[src/rtl/riscv_mem_pkg.sv]
// ---------------------------------------------------------------------------
// riscv_mem_pkg
// Shared definitions for the data-memory requester:
//   - default address/data widths and the default wait-cycle timeout
//   - width of the wait-cycle counter (large enough for TIMEOUT up to 255)
//   - FSM state encoding used by riscv_dmem_requester
// ---------------------------------------------------------------------------
package riscv_mem_pkg;

  localparam int DEF_ADDR_W  = 64;
  localparam int DEF_DATA_W  = 64;
  localparam int DEF_TIMEOUT = 16;
  localparam int CNT_W       = 8;

  typedef enum logic [1:0] {
    ST_IDLE    = 2'd0,
    ST_RD_WAIT = 2'd1,
    ST_WR_WAIT = 2'd2,
    ST_RESP    = 2'd3
  } mem_state_t;

endpackage : riscv_mem_pkg

[src/rtl/riscv_mem_timeout_counter.sv]
// ---------------------------------------------------------------------------
// riscv_mem_timeout_counter
// Counts wait cycles of an outstanding memory access.
//   clk        : clock, rising edge
//   rst_n      : asynchronous active-low reset (count -> 0)
//   i_clear    : synchronous clear, used when a new access is accepted
//   i_enable   : count this cycle (high while waiting on memory)
//   o_expired  : high during the TIMEOUT-th wait cycle of the access
// ---------------------------------------------------------------------------
module riscv_mem_timeout_counter
  import riscv_mem_pkg::*;
#(
  parameter int TIMEOUT = DEF_TIMEOUT
) (
  input  logic clk,
  input  logic rst_n,
  input  logic i_clear,
  input  logic i_enable,
  output logic o_expired
);

  // Count starts at 0 in the first wait cycle, so the TIMEOUT-th wait
  // cycle is the one where the count equals TIMEOUT-1.
  localparam logic [CNT_W-1:0] LAST = CNT_W'(TIMEOUT - 1);

  logic [CNT_W-1:0] r_count;

  always_ff @(posedge clk or negedge rst_n) begin
    if (!rst_n) begin
      r_count <= '0;
    end else if (i_clear) begin
      r_count <= '0;
    end else if (i_enable && (r_count != LAST)) begin
      // Hold at LAST so the count can never wrap back to a small value.
      r_count <= r_count + CNT_W'(1);
    end
  end

  assign o_expired = i_enable && (r_count == LAST);

endmodule : riscv_mem_timeout_counter

[src/rtl/riscv_dmem_requester.sv]
// ---------------------------------------------------------------------------
// riscv_dmem_requester
// Turns MEM-stage load/store requests into strobed accesses to a DRAM
// latency model, stalls the pipeline while the access is outstanding and
// reports completion (optionally with a timeout error) with a one-cycle pulse.
//
// Ports:
//   clk, rst_n              : clock (rising edge), async active-low reset
//   core_rden / core_wren   : load / store request (store wins if both set)
//   core_addr / core_wdata  : request address and store data
//   core_rdata              : load data register, valid with done && !err
//   core_stall              : pipeline hold while the access is outstanding
//   core_done / core_err    : one-cycle completion pulse / timeout flag
//   mem_rden / mem_wren     : read / write strobes, decoded from state
//   mem_addr / mem_wdata    : address and store data latched at accept
//   mem_rdata / mem_ready   : DRAM read data and completion pulse
// ---------------------------------------------------------------------------
module riscv_dmem_requester
  import riscv_mem_pkg::*;
#(
  parameter int ADDR_W  = DEF_ADDR_W,
  parameter int DATA_W  = DEF_DATA_W,
  parameter int TIMEOUT = DEF_TIMEOUT
) (
  input  logic              clk,
  input  logic              rst_n,
  input  logic              core_rden,
  input  logic              core_wren,
  input  logic [ADDR_W-1:0] core_addr,
  input  logic [DATA_W-1:0] core_wdata,
  output logic [DATA_W-1:0] core_rdata,
  output logic              core_stall,
  output logic              core_done,
  output logic              core_err,
  output logic              mem_rden,
  output logic              mem_wren,
  output logic [ADDR_W-1:0] mem_addr,
  output logic [DATA_W-1:0] mem_wdata,
  input  logic [DATA_W-1:0] mem_rdata,
  input  logic              mem_ready
);

  mem_state_t        r_state;
  mem_state_t        w_state_next;
  logic              w_accept;
  logic              w_waiting;
  logic              w_expired;
  logic              r_err;
  logic [ADDR_W-1:0] r_mem_addr;
  logic [DATA_W-1:0] r_mem_wdata;
  logic [DATA_W-1:0] r_core_rdata;

  assign w_waiting = (r_state == ST_RD_WAIT) || (r_state == ST_WR_WAIT);

  riscv_mem_timeout_counter #(
    .TIMEOUT (TIMEOUT)
  ) u_timeout (
    .clk       (clk),
    .rst_n     (rst_n),
    .i_clear   (w_accept),
    .i_enable  (w_waiting),
    .o_expired (w_expired)
  );

  // State register
  always_ff @(posedge clk or negedge rst_n) begin
    if (!rst_n) begin
      r_state <= ST_IDLE;
    end else begin
      r_state <= w_state_next;
    end
  end

  // Next-state logic
  always_comb begin
    w_state_next = r_state;
    w_accept     = 1'b0;
    unique case (r_state)
      ST_IDLE: begin
        if (core_wren) begin
          w_state_next = ST_WR_WAIT;
          w_accept     = 1'b1;
        end else if (core_rden) begin
          w_state_next = ST_RD_WAIT;
          w_accept     = 1'b1;
        end
      end
      ST_RD_WAIT, ST_WR_WAIT: begin
        // mem_ready takes priority over an expiry in the same cycle.
        if (mem_ready || w_expired) begin
          w_state_next = ST_RESP;
        end
      end
      ST_RESP: begin
        // Requests still present here belong to the access just completed.
        w_state_next = ST_IDLE;
      end
      default: begin
        w_state_next = ST_IDLE;
      end
    endcase
  end

  // Datapath: latched request, load data and error flag
  always_ff @(posedge clk or negedge rst_n) begin
    if (!rst_n) begin
      r_mem_addr   <= '0;
      r_mem_wdata  <= '0;
      r_core_rdata <= '0;
      r_err        <= 1'b0;
    end else begin
      if (w_accept) begin
        r_mem_addr  <= core_addr;
        r_mem_wdata <= core_wdata;
        r_err       <= 1'b0;
      end
      if ((r_state == ST_RD_WAIT) && mem_ready) begin
        r_core_rdata <= mem_rdata;
      end
      if (w_waiting && !mem_ready && w_expired) begin
        r_err <= 1'b1;
      end
    end
  end

  assign mem_rden   = (r_state == ST_RD_WAIT);
  assign mem_wren   = (r_state == ST_WR_WAIT);
  assign mem_addr   = r_mem_addr;
  assign mem_wdata  = r_mem_wdata;
  assign core_rdata = r_core_rdata;
  assign core_done  = (r_state == ST_RESP);
  assign core_err   = (r_state == ST_RESP) && r_err;
  // Stall in IDLE is combinational so the MEM stage holds in the accept cycle.
  assign core_stall = w_waiting || ((r_state == ST_IDLE) && (core_rden || core_wren));

endmodule : riscv_dmem_requester

[config.mk]
export PLATFORM = asap7
export DESIGN_NAME = riscv_dmem_requester
export DESIGN_NICKNAME = d
export VERILOG_FILES = /design/src/rtl/riscv_mem_pkg.sv /design/src/rtl/riscv_mem_timeout_counter.sv /design/src/rtl/riscv_dmem_requester.sv
export SDC_FILE = /design/constraint.sdc
export NUM_CORES = 1
export LEC_CHECK = 0
export ABC_AREA = 1
export BUFFER_PORTS_ARGS = -buffer_cell BUFx2_ASAP7_75t_R
export CELL_PAD_IN_SITES_DETAIL_PLACEMENT = 0
export CELL_PAD_IN_SITES_GLOBAL_PLACEMENT = 1
export CORE_MARGIN = 1.5
export CORE_UTILIZATION = 30
export CORNER = BC
export DETAILED_ROUTE_END_ITERATION = 8
export PLACE_DENSITY_LB_ADDON = 0.12
export SYNTH_ARGS = -nofsm -noshare
export SYNTH_HDL_FRONTEND = slang
export SYNTH_SLANG_ARGS = --single-unit
export TNS_END_PERCENT = 50
[constraint.sdc]
# times in ps, capacitances in fF
create_clock -name clk -period 310 [get_ports clk]
set_clock_uncertainty 10 [all_clocks]
set_input_delay 15.5 -clock clk [delete_from_list [all_inputs] [get_ports clk]]
set_output_delay 15.5 -clock clk [all_outputs]
set_load 2 [all_outputs]
# == Word-level counts from Yosys, hierarchy flattened ==
# Cells that the tools add are included.
# word_totals
ff_bits,203
latch_bits,0
ramBits,0
romBits,0
input_bits,197
n_memories,0
# classes
addsub,1
multipliers,0
n_div,0
n_lt_le_gt_ge,0
n_eq_ne,7
shifts,0
mux,11
bitwise_logic,0
reduce_logical,17
# op_table
op,n
$mux 8,2
$add 8x1->8 const B,1
$eq 8x4->1 const B,1
$ne 8x4->1 const B,1
$logic_and 1x1->1,7
$mux 2,3
$pmux 2 s3,1
$mux 1,5
$eq 2x2->1 const B,2
$logic_or 1x1->1,4
$reduce_bool 2->1,2
$ne 3x3->1 const B,1
$eq 2x1->1 const B,1
$logic_not 2->1,1
$ne 2x2->1 const B,1
$reduce_and 2->1,1
$reduce_or 2->1,1
$logic_not 1->1,1

# == Longest topological paths before layout ==
# Gate-level depths: netlist of run 1.
# logic_depth
ltp_word,6
ltp_mapped,7
depth_no_buf,7

# == Cells and area by module ==
# A second synthesis of run 1 with hierarchy kept.
# unflattened
cells_unflattened,913
area_unflattened_um2,131.497
# by_module_without_submodules
module,n_inst,cells_per_inst,area_per_inst_um2,seq_area_each_um2
riscv_dmem_requester,1,848,123.099,73.921
riscv_mem_timeout_counter,1,65,8.398,3.033

# == Worst setup path before layout of run 1 ==
# OpenSTA, ideal clock, no wires.
# synth_path
path_kind,register to register
startpoint,reg u_timeout.r_count[0]
endpoint,reg u_timeout.r_count[2]
setup_time_ps,15.0
arrival_ps,163.2
required_ps,285.0
setup_slack_ps,121.8
stages_incl_launch_ff,7
period_less_slack_ps,188.2
cell_sequence,DFFASRHQNx1 NOR2x1 AND2x2 AOI21x1 NAND2x1 AND2x2 NOR2x2
# synth_via
elab_chain_len,3
word_cells_on_any_way,6
classes_between,add/sub (1); eq/ne (1); mux (2); reduce/logical (2)
# synth_rtl
element,line,rtl
"start, declared",riscv_mem_timeout_counter.sv:26,logic [CNT_W-1:0] r_count;
"start signal, assigned",riscv_mem_timeout_counter.sv:35,r_count <= r_count + CNT_W'(1);
$add 8x1->8 or $ne 8x4->1 (tied branches),"riscv_mem_timeout_counter.sv:35, riscv_mem_timeout_counter.sv:33",
$mux 8 or $logic_and 1x1->1 (tied branches),riscv_mem_timeout_counter.sv:33,end else if (i_enable && (r_count != LAST)) begin
$mux 8 or $reduce_bool 2->1 (tied branches),-,
# Parallel ways exist; a longest one is shown, timed or not. The select of a mux whose other input is x is not followed.
# A chain may end at the register's enable or synchronous reset.

# == Worst setup path in the final report of run 1 ==
# layout_path
startpoint,reg r_state[1]
endpoint,out core_stall
# layout_via
elab_chain_len,3
word_cells_on_any_way,6
classes_between,eq/ne (2); reduce/logical (4)
# layout_rtl
element,line,rtl
"start, declared",riscv_dmem_requester.sv:43,mem_state_t r_state;
"start signal, assigned",riscv_dmem_requester.sv:70,r_state <= w_state_next;
"$eq 2x1->1, or another cell as far along",riscv_dmem_requester.sv:53,assign w_waiting = (r_state == ST_RD_WAIT) || (r_state == ST_WR_WAIT);
$logic_or 1x1->1 or $logic_and 1x1->1 (tied branches),"riscv_dmem_requester.sv:53, riscv_dmem_requester.sv:134",
$logic_or 1x1->1 (*),riscv_dmem_requester.sv:134,assign core_stall = w_waiting || ((r_state == ST_IDLE) && (core_rden || core_wren));
"end, declared",riscv_dmem_requester.sv:32,"output logic core_stall,"
# Mark *: on every way between the ends. The rest lies on a longest branch, timed or not.

==> flow_summary.toml, run 1 <==
[yosys]
synth-seq-cells = 203
synth-main-ff-cell = "DFFASRHQNx1"
synth_top_cell_by_area = "DFFASRHQNx1"
synth.area.top_cells = "DFFASRHQNx1 (59%), AO21x1 (13%), NOR2x1 (9.5%)"
syn_inst = 905
async_flop_share_pct = 100
syn_area_per_cell_um2 = 0.144
yosysMostFrequentCell = "DFFASRHQNx1"
yosys_warnings = 1
yosys.cell_types.count = 24
synth-seq-area-share_pct = 59.2
synth_top_area_share_pct = 59.2
mappedNetlistArea_um2 = 130
ys_top_cells_by_count = "DFFASRHQNx1 (203), INVx1 (201), AO21x1 (193)"

[placement]
dp_hpwl_mm = 2.91
gp_congestion = 0.541
place_area_um2 = 170
portBuffers = 393
dp_slack_ps = 81.4

[cells_and_area]
multi_input_area_um2 = 40.2
fin_nets = 2435
drive_above_1_share_pct = 53.9
nFillCells = 2405
diodes = 0
syn2layout_area_growth_pct = 78.3
seqCellArea_um2 = 77.0
final_area_um2 = 232

[clock_tree]
cts_tree = "done"
cts.sinks = 203
cts_buffer_depth = 3
cts_resized = 0
cts_root_buffer = "BUFx4"
post-cts-setup-buffers = 0
clk_latency_ps = 73
cts-buffers-inserted = 26
clkTransAtPathRegs_ps = 12
cts-htree-levels = 1

[hold_path]
hold_depth = 5
hp-class = "input pin to flip-flop"
holdPathEnd = "mem_addr[40]"
hold_start = "core_addr[40]"

[grt]
grt_pass1_wl_mm = 5.95
overflow = 0
grt_pass1_vias = 11000
grt_max_degree = 66
track_usage_pct = 8.18

[die]
pin_count = 394
die_h_um = 23.8
dieArea_um2 = 568
die_x_um = 23.8
core_area_um2 = 427
row_count = 76
initial_utilization_pct = 30.5

[worst_setup_path]
crit_chain = "NAND2x1, NOR2x2, INVx2, NAND2x1, BUFx2"
crit_type = "flip-flop to output port"
r2r_start = "r_state[1]"
cp.arrival_ps = 251
r2r_cells = 6
crit_path_end_kind = "output port"
worstSetupStartpoint = "r_state[1]"
worst_setup_path_start_kind = "flip-flop"
path_max_fanout = 14
r2r_slack_ps = 64
path_common_cell = "NAND2x1"
r2r-end = "mem_wdata[6]"
max_stage_delay_ps = 61
crit_slowest_cell = "DFFASRHQNx1"
cp_data_required_time_ps = 285

[status]
status = "finished, violations left"
violations = "hold timing"

[timing]
rsz0062_at_grt = "no"
fmax_mhz = 3620
fin_ws_ps = 33.5
finalMaxSlewViolations = 0
worst_slew_pin_slew_ps = 192
fin_crit_ps = 276
slew_headroom_pct = 39.9
period_share_pct = 89.2
hold_viol = 102
hold_ws_ps = -20.9
setup_viol = 0
tns_ps = 0

[route]
via_per_inst = 5.46
postRouteWirelength_mm = 4.26
postRouteAntennaNets = 0
firstDrtPassIters = 4
drt_iter0_drc = 259
vias = 13100
avgRoutedWirePerCell_um = 1.77
drc = 0

[pwr]
power.leakage_nw = 110
ir_drop_mv = 8.20
p_total_w = 0.00630
power.density_mw_per_mm2 = 27200

[flow_run]
cap_violations = 0
-- metal layers --
layer | global-route usage [%] | up-vias | wire, µm
M7 | 0 | - | 0
M6 | 0 | 0 | 0
M5 | 3.61 | 0 | 316
M4 | 4.38 | 278 | 466
M3 | 15.5 | 772 | 1980
M2 | 17.0 | 6867 | 1500
M1 | - | 5225 | -
-- state kept, by name (all words and copies together) (netlist names) --
signal,cells
mem_addr,64
u_timeout.r_count,8
mem_wdata,64
r_err,1
core_rdata,64
r_state,2
-- kinds of logic after synthesis --
family          synth area share, %
flops                          59.2
simple gates                   16.3
compound gates                 14.4
buf+inv                        9.98
other cells                  0.0336
xor+xnor                      0.123
-- through the flow --
| step | util [%] | instances |
|---|---|---|
| after floorplan | - | 1107 |
| after global placement | 39.9 | 1623 |
| after detailed placement | 39.9 | 1623 |
| after CTS | 47.5 | 2006 |
| after global routing | 54.4 | 2409 |
| final | 54.4 | 2409 |
-- timing repair --
action | in CTS | in global routing
hold endpoints to repair | 248 | 242
hold buffers | 336 | 403
setup endpoints to repair | 0 | 0
-- cell type report --
class | count | area share, %
clock buffer | 47 | 3.36
inverter | 204 | 3.88
tap | 152 | 1.91
sequential | 203 | 33.2
tie | 203 | 3.83
multi-input combinational | 447 | 17.3
timing repair buffer | 1153 | 36.5
-- how the worst max path moves through the flow --
stage / end / slack (ps) / cells after the start
after global placement: mem_wdata[6] / 88 / 5
after CTS: core_stall / 27 / 5
after floorplan: u_timeout.r_count[2] / 122 / 6
after global routing: core_stall / 16 / 5
final: core_stall / 34 / 5
after detailed placement: mem_wdata[6] / 81 / 5
-- critical path: cells and delay by family, from the launching register on --
family / cells / cell delay [ps]
flops: 1 / 61
simple gates: 3 / 63
buf+inv: 2 / 50
-- cell usage in the layout (no fill, tap or decap), types with 2 or more instances in the layout --
cell type    instances
BUFx8               32
NOR2x2               3
BUFx12               4
AND3x1              68
NOR2x1             140
DFFASRHQNx1        203
INVx2                2
OR2x2                2
NAND2x1             15
AOI21x1              3
BUFx3               16
BUFx6f               5
BUFx4                4
OAI21x1              9
NAND3x1              2
AO21x1             193
INVx1              201
BUFx2             1138
TIEHIx1            203
AND2x2               6
-- where the power goes --
group          total [W]  internal [W]  switching (W)  leakage (nW)
clock network    0.00101      0.000645       0.000370          6.77
logic            0.00333       0.00178        0.00155          80.2
registers        0.00195       0.00166       0.000298          23.1
(Power assumes the default switching activity.)
==> run 2: changes to the inputs <==
--- a/config.mk
+++ b/config.mk
@@ -13,8 +13,8 @@
 export CORE_UTILIZATION = 30
 export CORNER = BC
 export DETAILED_ROUTE_END_ITERATION = 8
-export PLACE_DENSITY_LB_ADDON = 0.12
+export PLACE_DENSITY_LB_ADDON = 0.15
 export SYNTH_ARGS = -nofsm -noshare
 export SYNTH_HDL_FRONTEND = slang
 export SYNTH_SLANG_ARGS = --single-unit
-export TNS_END_PERCENT = 50
+export TNS_END_PERCENT = 5
==> run 2 against run 1 <==
The flow still finishes with violations (hold timing). Clock power shrank 16%. Highest routed layer unchanged. Non-clock buffer count shrank 7. Design area shrank 0.82%. Die area is the same. Sequential power is essentially flat. Global-route usage shrank 0.073 points. Critical endpoint is now mem_rden.
==> flow_summary.toml, run 2 (synthesized netlist as in run 1, its figures left out) <==
[grt]
grt_pass1_vias = 10900
track_usage_pct = 8.11
grt_pass1_wl_mm = 5.91
grt_max_degree = 70
overflow = 0

[clock_tree]
cts_root_buffer = "BUFx4"
cts-htree-levels = 1
cts_resized = 0
cts_tree = "done"
cts.sinks = 203
clkTransAtPathRegs_ps = 12
cts_buffer_depth = 3
cts-buffers-inserted = 25
clk_latency_ps = 72

[flow_run]
cap_violations = 0

[die]
row_count = 76
core_area_um2 = 427
die_h_um = 23.8
die_x_um = 23.8
dieArea_um2 = 568
initial_utilization_pct = 30.5
pin_count = 394

[route]
highest-signal-layer = "M5"
m4WireLength_um = 511
wirelength_m2_mm = 1.50
via_per_inst = 5.45
postRouteAntennaNets = 0
vias = 13100
drt_iter0_drc = 198
firstDrtPassIters = 4
drc = 0
m3_length_mm = 1.97
avgRoutedWirePerCell_um = 1.78
postRouteWirelength_mm = 4.27

[cells_and_area]
drive_above_1_share_pct = 53.6
nFillCells = 2384
final_area_um2 = 230
final_cell_mix = "BUFx2 (1,133), DFFASRHQNx1 (203), TIEHIx1 (203)"
diodes = 0
final_common_cell = "BUFx2"
syn2layout_area_growth_pct = 76.8
fin_nets = 2427
post_layout_nonfiller_instances = 2396

[worst_setup_path]
path_max_fanout = 65
cp_data_required_time_ps = 285
crit_type = "flip-flop to output port"
cp.arrival_ps = 274
cp.buffers_inverters = 3
crit_family = "buffers and inverters"
worst_setup_path_start_kind = "flip-flop"
crit_slowest_cell = "DFFASRHQNx1"
crit_chain = "INVx2, NOR2x1, BUFx6f, BUFx2"
crit_path_end_kind = "output port"
max_stage_delay_ps = 61

[status]
violations = "hold timing"
status = "finished, violations left"

[timing]
slew_headroom_pct = 47.1
setup_viol = 0
worst_slew_pin_slew_ps = 169
rsz0062_at_grt = "no"
finalMaxSlewViolations = 0
fin_crit_ps = 299
tns_ps = 0
period_share_pct = 96.5
hold_ws_ps = -18.8
hold_viol = 92
fmax_mhz = 3340

[placement]
portBuffers = 393
place_inst = 1621
gp_congestion = 0.559
place_area_um2 = 170
dp_hpwl_mm = 2.89

[hold_path]
hp-class = "input pin to flip-flop"

[pwr]
power.density_mw_per_mm2 = 26700
power.leakage_nw = 108
ir_drop_mv = 9.40
==> run 2: cell count changes in the layout (fill, tap and decap cells not counted) <==
cell	change
BUFx8	-4
BUFx12	-2
BUFx6f	+3
BUFx24	-1
BUFx3	-5
INVx3	+1
BUFx2	-5
==> run 2: per-stage QoR <==
step	total power [W]	util [%]	hold WS, ps	worst slack [ps]
finish	0.00613	53.9	-18.8	10.8
global route	0.00638	53.9	-23.6	9.89
CTS	0.00577	47.0	-57.0	20.0
detailed placement	0.00448	39.9	20.4	80.8
global placement	0.00447	39.9	20.3	83.0
floorplan	0.00369	-	-11.4	122
==> run 2: worst register-to-register path, stage delays in order, from the launching register on <==
cell	delay, ps
DFFASRHQNx1	60
INVx2	15
NOR2x1	15
BUFx6f	23
AND3x1	88
BUFx2	14
AO21x1	10
BUFx2	13
==> run 2: worst paths after layout <==
check,from,depth (start not counted),end,slack (ps)
worst max-delay path,r_state[1],4,mem_rden,11
worst min-delay path,core_addr[2],5,mem_addr[2],-19
worst max register to register,r_state[1],7,core_rdata[47],47
worst min register to register,r_err,2,r_err,36
max in group asynchronous,rst_n,7,core_rdata[6],206
min in group asynchronous,rst_n,6,core_rdata[35],6
==> run 2: layout make-up <==
type	count	area, µm²	area share (%)
Clock buffer	40	6.08	2.64
Timing Repair Buffer	1146	84.4	36.7
Tie cell	203	8.88	3.86
Sequential cell	203	77.0	33.5
Tap cell	152	4.43	1.93
Inverter	204	9.00	3.91
Clock inverter	1	0.0729	0.0317
Multi-Input combinational cell	447	40.2	17.5
==> run 2: report_power, final <==
group | switching, W | leakage (nW) | total [W] | internal (W)
Sequential | 0.000298 | 23.1 | 0.00195 | 0.00166
Combinational | 0.00155 | 80.1 | 0.00333 | 0.00178
Clock | 0.000356 | 5.19 | 0.000848 | 0.000492
Total | 0.00220 | 108 | 0.00613 | 0.00393
==> run 2: metal layers <==
| metal | vias to the layer above | global-route usage, % |
|---|---|---|
| M1 | 5204 | - |
| M2 | 6841 | 17.0 |
| M3 | 768 | 15.1 |
| M4 | 244 | 4.66 |
| M5 | 0 | 3.45 |
| M6 | 0 | 0 |
| M7 | - | 0 |
==> run 2: repair_timing <==
| action | 4_1_cts | 5_1_grt |
|---|---|---|
| hold buffers | 333 | 401 |
| setup buffers | 0 | 0 |
| endpoints found under the setup margin | 0 | 0 |
| hold endpoints to repair | 258 | 258 |
==> run 3: changes to the inputs <==
--- a/config.mk
+++ b/config.mk
@@ -5,7 +5,6 @@
 export SDC_FILE = /design/constraint.sdc
 export NUM_CORES = 1
 export LEC_CHECK = 0
-export ABC_AREA = 1
 export BUFFER_PORTS_ARGS = -buffer_cell BUFx2_ASAP7_75t_R
 export CELL_PAD_IN_SITES_DETAIL_PLACEMENT = 0
 export CELL_PAD_IN_SITES_GLOBAL_PLACEMENT = 1
==> run 3 against run 2 <==
The run still ends with hold timing unresolved. Area after synthesis grew 2.4%. Count of clock-buffer cells in the layout up 4. Maximum frequency increased by 9.6%. Worst setup slack gained 26 ps. Register-to-register slack lost 9 ps. Synthesized cell count down 0.22%. Die area is 2.1% higher. Design area is 0.68% higher. Critical path type unchanged. Critical endpoint unchanged. Largest cell class unchanged. Largest power group unchanged.
==> flow_summary.toml, run 3 <==
[yosys]
ys_top_cells_by_count = "DFFASRHQNx1 (203), INVx1 (203), AO21x1 (170)"
synth_top_cell_by_area = "DFFASRHQNx1"
synth.area.top_cells = "DFFASRHQNx1 (58%), AO21x1 (11%), AND2x2 (8.5%)"
yosys_warnings = 1
synth_top_area_share_pct = 57.8
syn_area_per_cell_um2 = 0.147
syn_inst = 903
synth-main-ff-cell = "DFFASRHQNx1"
async_flop_share_pct = 100
mappedNetlistArea_um2 = 133
synth-seq-area-share_pct = 57.8
synth-seq-cells = 203
yosys.cell_types.count = 29

[route]
firstDrtPassIters = 3
avgRoutedWirePerCell_um = 1.86
via_per_inst = 5.63
drc = 0
postRouteAntennaNets = 0
vias = 13500
drt_iter0_drc = 210
postRouteWirelength_mm = 4.45

[worst_setup_path]
crit_type = "flip-flop to output port"
path_common_cell = "BUFx3"
worst_setup_path_start_kind = "flip-flop"
crit_chain = "BUFx3, INVx1, BUFx3, AND2x2, BUFx2"
crit_path_end_kind = "output port"
cp_data_required_time_ps = 285
cp.arrival_ps = 248
crit_slowest_cell = "BUFx3"
max_stage_delay_ps = 40
crit_family = "buffers and inverters"
cp.buffers_inverters = 4
path_max_fanout = 47

[grt]
overflow = 0
track_usage_pct = 8.49
grt_pass1_vias = 11100
grt_max_degree = 70
grt_pass1_wl_mm = 6.31

[clock_tree]
cts-htree-levels = 1
cts.sinks = 203
cts_root_buffer = "BUFx4"
cts-buffers-inserted = 26
cts_tree = "done"
clkTransAtPathRegs_ps = 12
cts_buffer_depth = 3
clk_latency_ps = 73

[timing]
slew_headroom_pct = 19.2
finalMaxSlewViolations = 0
setup_viol = 0
period_share_pct = 88.1
hold_viol = 17
fin_crit_ps = 273
fin_ws_ps = 36.9
worst_slew_pin_slew_ps = 258
fmax_mhz = 3660
rsz0062_at_grt = "no"
hold_ws_ps = -43.4
tns_ps = 0

[hold_path]
hp-class = "input pin to flip-flop"

[die]
die_h_um = 24.1
row_count = 77
core_area_um2 = 437
die_x_um = 24.1
initial_utilization_pct = 30.5
pin_count = 394
dieArea_um2 = 579

[placement]
dp_slack_ps = 84.5
gp_congestion = 0.539
dp_hpwl_mm = 2.90
place_area_um2 = 171
portBuffers = 393

[flow_run]
cap_violations = 0

[pwr]
power.density_mw_per_mm2 = 25800
ir_drop_mv = 8.77
power.leakage_nw = 115

[cells_and_area]
diodes = 0
drive_above_1_share_pct = 61.0
final_cell_mix = "BUFx2 (1,130), INVx1 (203), DFFASRHQNx1 (203), TIEHIx1 (203), AO21x1 (169)"
final_common_cell = "BUFx2"
fin_nets = 2415
final_area_um2 = 232
syn2layout_area_growth_pct = 73.9

[status]
violations = "hold timing"
status = "finished, violations left"
run 3: per-stage QoR:
stage               utilization [%]  power, W  instances  hold slack [ps]
detailed placement             39.2   0.00422       1612             22.3
global route                   53.0   0.00621       2390            -48.2
global placement               39.2   0.00421       1612             22.3
CTS                            46.3   0.00551       1990            -48.4
floorplan                         -   0.00351       1105            -11.4
finish                         53.0   0.00597       2390            -43.4
run 3: report_power, final:
part	internal, W	switching [W]	total [W]
combinational	0.00174	0.00151	0.00324
sequential	0.00163	0.000150	0.00178
clock	0.000580	0.000372	0.000952
run 3: area by class of cell:
type	instances	area (µm²)
inverters	203	8.88
fillers	2442	205
tie cells	203	8.88
well taps	154	4.49
clock inverters	2	0.146
repair buffers	1148	84.3
flip-flops and latches	203	77.0
clock buffers	44	7.04
multi-input cells	433	40.8
run 3: final timing paths:
check	start	end	slack (ps)	cells past startpoint
worst max-delay path	r_state[0]	mem_rden	37	5
worst min-delay path	core_addr[31]	mem_addr[31]	-43	3
worst max register to register	r_state[0]	mem_wdata[6]	38	7
worst min register to register	mem_addr[31]	mem_addr[31]	38	2
max in group asynchronous	rst_n	mem_addr[39]	182	6
min in group asynchronous	rst_n	core_rdata[7]	10	6
run 3: kinds of logic after synthesis:
group / Yosys count / synth area share (%)
buffers and inverters: 266 / 11.5
AND/OR/NAND/NOR: 220 / 15.4
AO/OA/AOI/OAI: 211 / 15.0
flip-flops: 203 / 57.8
XOR/XNOR: 2 / 0.241
other: 1 / 0.0329
run 3: worst reg2reg max path, stage delays in order, from the launching register on:
cell         delay, ps
DFFASRHQNx1         39
BUFx3               23
OA211x2             48
BUFx6f              29
AND2x2              74
BUFx2               14
AO21x2              17
BUFx2               13
run 3: per-layer routing:
metal	vias to the layer above	track usage (%)	wire length (µm)
M7	-	0	0
M5	0	3.57	267
M4	236	4.57	535
M1	5264	-	-
M3	784	15.5	2040
M6	0	0	0
M2	7172	18.5	1610
run 3: timing repair:
| action | 4_1_cts | 5_1_grt |
|---|---|---|
| setup buffers | 0 | 0 |
| hold buffers | 332 | 400 |
| hold endpoints to repair | 260 | 194 |
| gates resized for setup | 0 | 0 |
